**src/rtl/wb_scoreboard_pkg.sv**
```systemverilog
// Shared types and defaults for the writeback scoreboard.
// Holds the FSM encoding, default parameter values and a saturating counter helper.
package wb_scoreboard_pkg;

  typedef enum logic [1:0] {
    ST_IDLE  = 2'd0,
    ST_RUN   = 2'd1,
    ST_CHECK = 2'd2,
    ST_DONE  = 2'd3
  } sb_state_e;

  localparam int unsigned SB_DATA_W     = 32;
  localparam int unsigned SB_NUM_REGS   = 16;
  localparam int unsigned SB_NUM_WPORTS = 2;
  localparam int unsigned SB_TIMEOUT    = 2500;

  function automatic logic [31:0] sat_inc32(input logic [31:0] v);
    return (v == 32'hFFFF_FFFF) ? v : v + 32'd1;
  endfunction

endpackage

```
**src/rtl/wb_shadow_rf.sv**
```systemverilog
// Shadow register file: NUM_WPORTS write ports, one combinational read port.
// Highest-numbered port wins on a same-address collision; clr_i zeroes every entry.
module wb_shadow_rf #(
  parameter int unsigned DATA_W     = 32,
  parameter int unsigned NUM_REGS   = 16,
  parameter int unsigned NUM_WPORTS = 2,
  parameter int unsigned ADDR_W     = 4
) (
  input  logic                         clk,
  input  logic                         reset,
  input  logic                         clr_i,
  input  logic [NUM_WPORTS-1:0]        wr_en_i,
  input  logic [NUM_WPORTS*ADDR_W-1:0] wr_addr_i,
  input  logic [NUM_WPORTS*DATA_W-1:0] wr_data_i,
  input  logic [ADDR_W-1:0]            rd_addr_i,
  output logic [DATA_W-1:0]            rd_data_o
);

  localparam int unsigned NREGS_EXT = NUM_REGS;
  localparam logic [ADDR_W:0] NREGS_W = NREGS_EXT[ADDR_W:0];

  logic [DATA_W-1:0] regs_q [NUM_REGS];
  logic [DATA_W-1:0] regs_d [NUM_REGS];

  // Ports are applied in ascending order so the last (highest) writer sticks.
  always_comb begin
    regs_d = regs_q;
    if (clr_i) begin
      for (int r = 0; r < int'(NUM_REGS); r++) regs_d[r] = '0;
    end else begin
      for (int p = 0; p < int'(NUM_WPORTS); p++) begin
        if (wr_en_i[p] && ({1'b0, wr_addr_i[p*ADDR_W +: ADDR_W]} < NREGS_W)) begin
          regs_d[wr_addr_i[p*ADDR_W +: ADDR_W]] = wr_data_i[p*DATA_W +: DATA_W];
        end
      end
    end
  end

  always_ff @(posedge clk) begin
    if (reset) begin
      for (int r = 0; r < int'(NUM_REGS); r++) regs_q[r] <= '0;
    end else begin
      regs_q <= regs_d;
    end
  end

  assign rd_data_o = regs_q[rd_addr_i];

endmodule

```
**src/rtl/wb_scoreboard.sv**
```systemverilog
// Shadows register writebacks during a run, then walks the expected table one index per cycle.
// Reports pass/fail, mismatch count, first failing index and run length until the next start.
module wb_scoreboard
  import wb_scoreboard_pkg::*;
#(
  parameter int unsigned DATA_W     = SB_DATA_W,
  parameter int unsigned NUM_REGS   = SB_NUM_REGS,
  parameter int unsigned NUM_WPORTS = SB_NUM_WPORTS,
  parameter int unsigned TIMEOUT    = SB_TIMEOUT,
  localparam int unsigned ADDR_W    = (NUM_REGS > 1) ? $clog2(NUM_REGS) : 1
) (
  input  logic                         clk,
  input  logic                         reset,
  input  logic                         start,
  input  logic                         halt,
  input  logic [NUM_WPORTS-1:0]        wr_en,
  input  logic [NUM_WPORTS*ADDR_W-1:0] wr_addr,
  input  logic [NUM_WPORTS*DATA_W-1:0] wr_data,
  input  logic                         exp_we,
  input  logic [ADDR_W-1:0]            exp_idx,
  input  logic [DATA_W-1:0]            exp_data,
  input  logic                         exp_chk,
  output logic                         busy,
  output logic                         done,
  output logic                         pass,
  output logic                         timeout,
  output logic [ADDR_W:0]              mismatch_cnt,
  output logic [ADDR_W-1:0]            first_fail,
  output logic [31:0]                  cycle_cnt
);

  localparam int unsigned NREGS_EXT = NUM_REGS;
  localparam int unsigned LAST_EXT  = NUM_REGS - 1;
  localparam logic [ADDR_W:0]   NREGS_W  = NREGS_EXT[ADDR_W:0];
  localparam logic [ADDR_W-1:0] LAST_IDX = LAST_EXT[ADDR_W-1:0];

  sb_state_e         state_q, state_d;
  logic [31:0]       cycle_cnt_q, cycle_cnt_d;
  logic [ADDR_W-1:0] idx_q, idx_d;
  logic [ADDR_W:0]   mism_q, mism_d;
  logic [ADDR_W-1:0] ff_q, ff_d;
  logic              tmo_q, tmo_d;

  logic [DATA_W-1:0]   exp_data_q [NUM_REGS];
  logic [NUM_REGS-1:0] exp_chk_q;

  logic              start_acc, tmo_hit, exp_wr, mis_hit;
  logic [32:0]       cyc_next;
  logic [DATA_W-1:0] rd_data;

  assign start_acc = start && ((state_q == ST_IDLE) || (state_q == ST_DONE));
  assign cyc_next  = {1'b0, cycle_cnt_q} + 33'd1;
  assign tmo_hit   = (cyc_next >= 33'(TIMEOUT));
  assign exp_wr    = exp_we && (state_q != ST_CHECK) && ({1'b0, exp_idx} < NREGS_W);
  assign mis_hit   = (state_q == ST_CHECK) && exp_chk_q[idx_q] && (rd_data != exp_data_q[idx_q]);

  wb_shadow_rf #(
    .DATA_W    (DATA_W),
    .NUM_REGS  (NUM_REGS),
    .NUM_WPORTS(NUM_WPORTS),
    .ADDR_W    (ADDR_W)
  ) u_shadow (
    .clk      (clk),
    .reset    (reset),
    .clr_i    (start_acc),
    .wr_en_i  ((state_q == ST_RUN) ? wr_en : '0),
    .wr_addr_i(wr_addr),
    .wr_data_i(wr_data),
    .rd_addr_i(idx_q),
    .rd_data_o(rd_data)
  );

  always_ff @(posedge clk) begin
    if (reset) state_q <= ST_IDLE;
    else       state_q <= state_d;
  end

  always_comb begin
    state_d = state_q;
    unique case (state_q)
      ST_IDLE, ST_DONE: if (start) state_d = ST_RUN;
      ST_RUN:           if (halt || tmo_hit) state_d = ST_CHECK;
      ST_CHECK:         if (idx_q == LAST_IDX) state_d = ST_DONE;
      default:          state_d = ST_IDLE;
    endcase
  end

  always_comb begin
    busy         = (state_q == ST_RUN) || (state_q == ST_CHECK);
    done         = (state_q == ST_DONE);
    pass         = done && (mism_q == '0) && !tmo_q;
    timeout      = done && tmo_q;
    mismatch_cnt = mism_q;
    first_fail   = ff_q;
    cycle_cnt    = cycle_cnt_q;
  end

  always_comb begin
    cycle_cnt_d = cycle_cnt_q;
    idx_d       = idx_q;
    mism_d      = mism_q;
    ff_d        = ff_q;
    tmo_d       = tmo_q;
    if (start_acc) begin
      cycle_cnt_d = '0;
      idx_d       = '0;
      mism_d      = '0;
      ff_d        = '0;
      tmo_d       = 1'b0;
    end else if (state_q == ST_RUN) begin
      cycle_cnt_d = sat_inc32(cycle_cnt_q);
      idx_d       = '0;
      // A halt arriving on the limit cycle still counts as a clean finish.
      if (tmo_hit && !halt) tmo_d = 1'b1;
    end else if (state_q == ST_CHECK) begin
      idx_d = idx_q + 1'b1;
      if (mis_hit) begin
        mism_d = mism_q + 1'b1;
        if (mism_q == '0) ff_d = idx_q;
      end
    end
  end

  always_ff @(posedge clk) begin
    if (reset) begin
      cycle_cnt_q <= '0;
      idx_q       <= '0;
      mism_q      <= '0;
      ff_q        <= '0;
      tmo_q       <= 1'b0;
    end else begin
      cycle_cnt_q <= cycle_cnt_d;
      idx_q       <= idx_d;
      mism_q      <= mism_d;
      ff_q        <= ff_d;
      tmo_q       <= tmo_d;
    end
  end

  always_ff @(posedge clk) begin
    if (reset) begin
      for (int r = 0; r < int'(NUM_REGS); r++) exp_data_q[r] <= '0;
      exp_chk_q <= '0;
    end else if (exp_wr) begin
      exp_data_q[exp_idx] <= exp_data;
      exp_chk_q[exp_idx]  <= exp_chk;
    end
  end

endmodule
```
**config.mk**
```make
export PLATFORM = asap7
export DESIGN_NAME = wb_scoreboard
export DESIGN_NICKNAME = d
export VERILOG_FILES = /design/src/rtl/wb_scoreboard_pkg.sv /design/src/rtl/wb_shadow_rf.sv /design/src/rtl/wb_scoreboard.sv
export SDC_FILE = /design/constraint.sdc
export NUM_CORES = 2
export LEC_CHECK = 0
export ABC_AREA = 1
export BUFFER_PORTS_ARGS = -buffer_cell BUFx2_ASAP7_75t_R
export CAP_MARGIN = 20
export CORE_UTILIZATION = 57
export CORNER = TC
export DETAILED_ROUTE_END_ITERATION = 8
export HOLD_SLACK_MARGIN = 6.0
export PLACE_DENSITY = 0.85
export SKIP_LAST_GASP = 1
export SLEW_MARGIN = 30
export SYNTH_ARGS = -nofsm -noshare
export SYNTH_HDL_FRONTEND = slang
export SYNTH_SLANG_ARGS = --single-unit
```
**constraint.sdc**
```tcl
# times in ps, capacitances in fF
create_clock -name clk -period 390 [get_ports clk]
set_clock_uncertainty 5 [all_clocks]
set_input_delay 39 -clock clk [delete_from_list [all_inputs] [get_ports clk]]
set_output_delay 39 -clock clk [all_outputs]
set_load 2 [all_outputs]
```
Word level (Yosys, flattened, before mapping):

Memory sizes are Yosys's and may differ from the RTL's. A register that Yosys moved wholly into a read port is not among the register bits.
Cells that the tools add are included.

* memory bits (writable): 512
* memories kept: 1
* bits in registers: 576

Memories
* exp_data_q: depth 16, bits a word 32, rd ports 1, clocked after Yosys merged registers in 1, wr ports 16, RTL line wb_scoreboard.sv:44 `logic [DATA_W-1:0] exp_data_q [NUM_REGS];`

* bitwise gates (word level): 5
* multiplexer cells: 32
* equal/unequal tests: 10
* $lt $le $gt $ge: 9
* add/sub/neg operators: 4
* reduce and logical (&&, ||, !) cells: 27

Operators by type and width (count)
* 512-bit two-way mux: 3
* 512-bit bitwise mux: 2
* 32-bit demux with 4-bit select: 2
* 32-bit two-way mux: 5
* 32-bit binary-select mux with 4-bit select: 1
* 32-bit by 1-bit adder with 33-bit output (second input constant): 1
* 33-bit by 12-bit greater-or-equal comparator with 1-bit output (second input constant): 1
* 32-bit by 1-bit adder with 32-bit output (second input constant): 1
* 32-bit equality test (second input constant): 1
* 32-bit != test: 1
* 32-bit OR reduction: 1
* 16-bit bitwise mux: 1
* 5-bit greater-or-equal comparator (second input constant): 3
* 4-bit inverter with 5-bit output: 3
* 4-bit two-way mux: 3
* 1-bit logical AND: 11
* 4-bit by 5-bit < comparator with 1-bit output (second input constant): 2
* 5-bit by 1-bit < comparator with 1-bit output (second input constant): 2
* 1-bit two-way mux: 8
* 2-bit two-way mux: 4
* 2-bit one-hot mux with 3 select lines: 1
* 3-bit AND reduction: 2
* 5-bit by 1-bit adder with 5-bit output (second input constant): 1
* 5-bit logical NOT: 1
* other kinds (17): 26

Depth between registers and ports, before layout:

* depth after elaboration: 10
* gate-level depth with buffers: 18

By module:

A second synthesis with hierarchy kept.

* cell total of the unflattened synthesis: 9287
* area total of the unflattened synthesis: 1116.638 µm²

Modules (own cells, without submodules)
* wb_shadow_rf: instances 1, cells each 5304, area each 636.767 µm², sequential area each 149.299 µm²
* wb_scoreboard: instances 1, cells each 3983, area each 479.872 µm², sequential area each 169.128 µm²

Worst setup path before layout:

OpenSTA, ideal clock, no wires.

* kind: register to register
* start point: register cycle_cnt_q[1] (netlist: cycle_cnt[1])
* end point: register state_q[1]
* cell stages (with the launch flop): 18
* required time: 363.5 ps
* setup time: 21.5 ps
* path buffers: 0
* data arrival time: 388.4 ps
* setup slack: -24.9 ps
* cells stage by stage: DFFHQNx1 > NOR2x1 > NAND2x1 > NOR2x1 > NAND2x1 > INVx1 > AND2x2 > NAND2x1 > INVx1 > NAND2x1 > NAND2x1 > NAND2x1 > NOR2x1 > NAND2x1 > NOR2x1 > NAND2x1 > OAI21x1 > AOI21x1

* word-level cells in the longest chain between the ends: 5

Ends and longest elaborated chain
* start: declaration: RTL line wb_scoreboard.sv:38 `logic [31:0] cycle_cnt_q, cycle_cnt_d;`
* start signal: assignment: RTL line wb_scoreboard.sv:132 `cycle_cnt_q <= cycle_cnt_d;`
* 32-bit by 1-bit adder with 33-bit output: RTL line wb_scoreboard.sv:52 `assign cyc_next = {1'b0, cycle_cnt_q} + 33'd1;`
* 33-bit by 12-bit greater-or-equal comparator with 1-bit output: RTL line wb_scoreboard.sv:53 `assign tmo_hit = (cyc_next >= 33'(TIMEOUT));`
* 1-bit logical OR: RTL line wb_scoreboard.sv:82 `ST_RUN: if (halt || tmo_hit) state_d = ST_CHECK;`
* 2-bit by 1-bit != test with 1-bit output (no source line)
* 3-bit AND reduction (no source line)
* end signal: assignment: RTL line wb_scoreboard.sv:75 `else state_q <= state_d;`
* end: declaration: RTL line wb_scoreboard.sv:37 `sb_state_e state_q, state_d;`

Every way passes these cells.
A chain may end at the register's enable or synchronous reset.

Final worst setup path:

* start point: register idx_q[0]
* end point: register ff_q[0] (netlist: first_fail[0])

* word-level cells in the longest chain between the ends: 7

Ends and longest elaborated chain
* start: declaration: RTL line wb_scoreboard.sv:39 `logic [ADDR_W-1:0] idx_q, idx_d;`
* start signal: assignment: RTL line wb_scoreboard.sv:133 `idx_q <= idx_d;`
* 4-bit inverter with 5-bit output (implied by the code): RTL line wb_shadow_rf.sv:47 `assign rd_data_o = regs_q[rd_addr_i];`
* 32-bit binary-select mux with 4-bit select: RTL line wb_shadow_rf.sv:47
* 32-bit two-way mux (implied by the code) (2 in a row): RTL line wb_shadow_rf.sv:47
* 32-bit != test: RTL line wb_scoreboard.sv:55 `assign mis_hit = (state_q == ST_CHECK) && exp_chk_q[idx_q] && (rd_data != exp_data_q[idx_q]);`
* 1-bit logical AND: RTL line wb_scoreboard.sv:55
* 4-bit AND reduction (no source line)
* end signal: assignment: RTL line wb_scoreboard.sv:129 `ff_q <= '0;`
* end signal: assignment: RTL line wb_scoreboard.sv:135 `ff_q <= ff_d;`
* end: declaration: RTL line wb_scoreboard.sv:41 `logic [ADDR_W-1:0] ff_q, ff_d;`

Parallel ways exist; a longest one is shown, timed or not. The select of a mux whose other input is x is not followed.

==> metrics.txt <==
Slew Limit Fails=0; # diodes=0; Die H=42.06 µm; worst path arrival time=578 ps; R2R depth=17; total congestion overflow=0; root buffer cell=BUFx8; DR pass1 iterations=5; Slew Limit Headroom=0.3151; worst-skew pair later-pin latency=120 ps; largest net degree at the start of global routing=68; number of global-route vias before repair=63520; commonest cells after routing, fill and taps aside=DFFHQNx1, INVx1, NAND2x1; commonest non-fill, non-tap cell in the layout=DFFHQNx1; Fill cells=7106; Synth area leaders=DFFHQNx1, AO22x1, AOI211x1, NAND2x1, OAI21x1; Final period util=1.250; row count=148; CTS tree=done; Yosys warnings=1; remaining antenna violation count=0; TNS Setup=-941.1 ps; area of the multi-input gates=508.0 µm²; delay-heaviest family, CP=buffers and inverters; worst ir drop on vdd=0.004618 V; fmax=2051 MHz; RePlAce Congestion=0.6398; CORE AREA=1599 µm²; Residual DRC=0; htree depth=2; Stages on worst setup path=17; Clock Sinks=1092; Power Density=7821 nW/µm²; Hold Violations, Final=0; # IOs=161; run status=complete, but fails checks; fraction of layout cells with a size suffix above 1=0.2694; area leader, netlist=DFFHQNx1; min cycle time layout=487.6 ps; unique cell type count in the Yosys netlist=36; Pleak=1013 nW; Worst Setup Start Kind=register; Nets=7631; Post-Syn Instances=7113; Worst path slowest cell=DFFHQNx3; global-route wire length before repair=37600 µm; die width=42.06 µm; Synth-to-Final Area Change=9.475%; Seq/Total Area, Yosys=0.3482; WL per Instance=3.255 µm; initial DRC count=1817; hold crit path type=in2reg; GRT Util Overall=0.1700; register-to-register setup slack=-98 ps; synthesized area per cell=0.1286 µm²; I/O Buffers=160; Hold Crit Depth=5; mapped cell area=914.6 µm²; DP Wirelength=16770 µm; drt total wl=25820 µm; Synth Register Bits=1092; Max Cap Violations=0; Worst-Margin Slew=219.2 ps; worst endpoint required time=481 ps; Crit. End Element=register; CTS Buf Count=59; Setup CP Type=reg2reg; CP Cell Sequence=BUFx12f, BUFx16f, BUFx12f, NOR2x1, OAI21x1, AOI21x1, OAI21x1, NAND2x1, XOR2x2, NAND2x1, NOR2x1, NAND2x1, NOR2x1, AOI21x1, BUFx6f, NAND3x1, AOI21x1; top-area cell type share of the netlist area=0.3482; register area=318.6 µm²; final worst setup slack=-97.57 ps; Via density=8.970; Syn Nets=7229; final setup fails=34; via count=71160; Max Buffers Root-to-Sink=3; die area=1769 µm²; failing checks=setup timing; Max stage delay on crit path=73 ps; clock slew at reported path FFs=19 ps; RSZ-0062 raised after global routing=yes; worst slack, placed=-110.6 ps; Worst Path Buf+Inv=4; Crit Path Max Fanout=16; starting density of the core=0.5720
## cell usage after synthesis, drive strengths merged
| cell | number |
|---|---|
| AND2 | 220 |
| AND3 | 164 |
| AND4 | 6 |
| AND5 | 1 |
| AO21 | 230 |
| AO22 | 529 |
| AO221 | 40 |
| AOI21 | 449 |
| AOI211 | 389 |
| BUF | 702 |
| DFFHQN | 1092 |
| INV | 766 |
| NAND2 | 688 |
| NAND3 | 8 |
| NOR2 | 586 |
| NOR3 | 3 |
| OA21 | 151 |
| OA211 | 353 |
| OAI21 | 497 |
| OAI22 | 4 |
| OR3 | 146 |
| OR4 | 2 |
| XNOR2 | 32 |
| XOR2 | 55 |
## cells by family after synthesis
logic type | after synthesis | synth area share
xor gates and xnor gates | 87 | 0.01527
AOI/OAI and AO/OA | 2642 | 0.3618
and+or+nand+nor | 1824 | 0.1756
buffers and inverters | 1468 | 0.09916
DFF | 1092 | 0.3482
## routing by layer
layer	global-route usage	up-vias	wire (µm)	share of wire
M1	-	25060	-	-
M2	0.3889	38010	7472	0.29
M3	0.3459	7170	12380	0.48
M4	0.05549	864	4930	0.19
M5	0.03759	49	954	0.037
M6	0.0004552	12	41	0.0016
M7	0.002503	-	36	0.0014
## tightest hold or removal path, delay by kind of cell
kind,cells,cell delay [ps]
buffers and inverters,4,82
AO/OA/AOI/OAI,1,27
## registers in the layout, summed over array words and instances (netlist names), named ones only
register         cells
state_q              2
cycle_cnt           32
u_shadow.regs_q    512
exp_data_q         512
exp_chk_q           16
mismatch_cnt         5
idx_q                4
first_fail           4
tmo_q                1
## final cells by class
cell class / instances / share of cell area
Sequential cell: 1092 / 0.3182
Clock inverter: 8 / 0.001966
Timing Repair Buffer: 1041 / 0.1021
Multi-Input combinational cell: 4553 / 0.5074
Clock buffer: 100 / 0.02473
Inverter: 766 / 0.03428
Tap cell: 371 / 0.01080
Timing Repair inverter: 2 / 0.0004660
## power breakdown
part	internal, mW	total [mW]	leakage [nW]	switching, mW
combinational	0.698	1.77	733	1.07
sequential	3.43	3.49	240	0.0559
clock	1.34	2.57	39.6	1.23
## worst paths after layout
path                                 from                               end
max reg2reg         idx_q[0]$_SDFFE_PP0P_        first_fail[0]$_SDFFE_PP0P_
min reg2reg  mismatch_cnt[2]$_SDFFE_PP0P_      mismatch_cnt[2]$_SDFFE_PP0P_
max                 idx_q[0]$_SDFFE_PP0P_        first_fail[0]$_SDFFE_PP0P_
min                          exp_data[11]  exp_data_q[15][11]$_SDFFCE_PN0P_
## per-stage QoR
stage	hold WS, ps	total power [mW]	util	cell area, µm²	std cells
floorplan	41.09	4.913	-	916.3	7113
global placement	50.42	5.181	0.5844	934.4	7410
detailed placement	51.82	5.197	0.5844	934.4	7410
CTS	6.072	7.770	0.6244	998.5	7911
global route	7.950	7.939	0.6262	1001	7933
finish	11.69	7.831	0.6262	1001	7933
## repair_timing
action	CTS	global route
resized for setup	110	23
endpoints found under the setup margin	73	162
setup buffers	17	20
pin swaps	24	21
hold endpoints to repair	982	0
gates cloned	18	2
hold buffers	358	0
(Power assumes the default switching activity.)
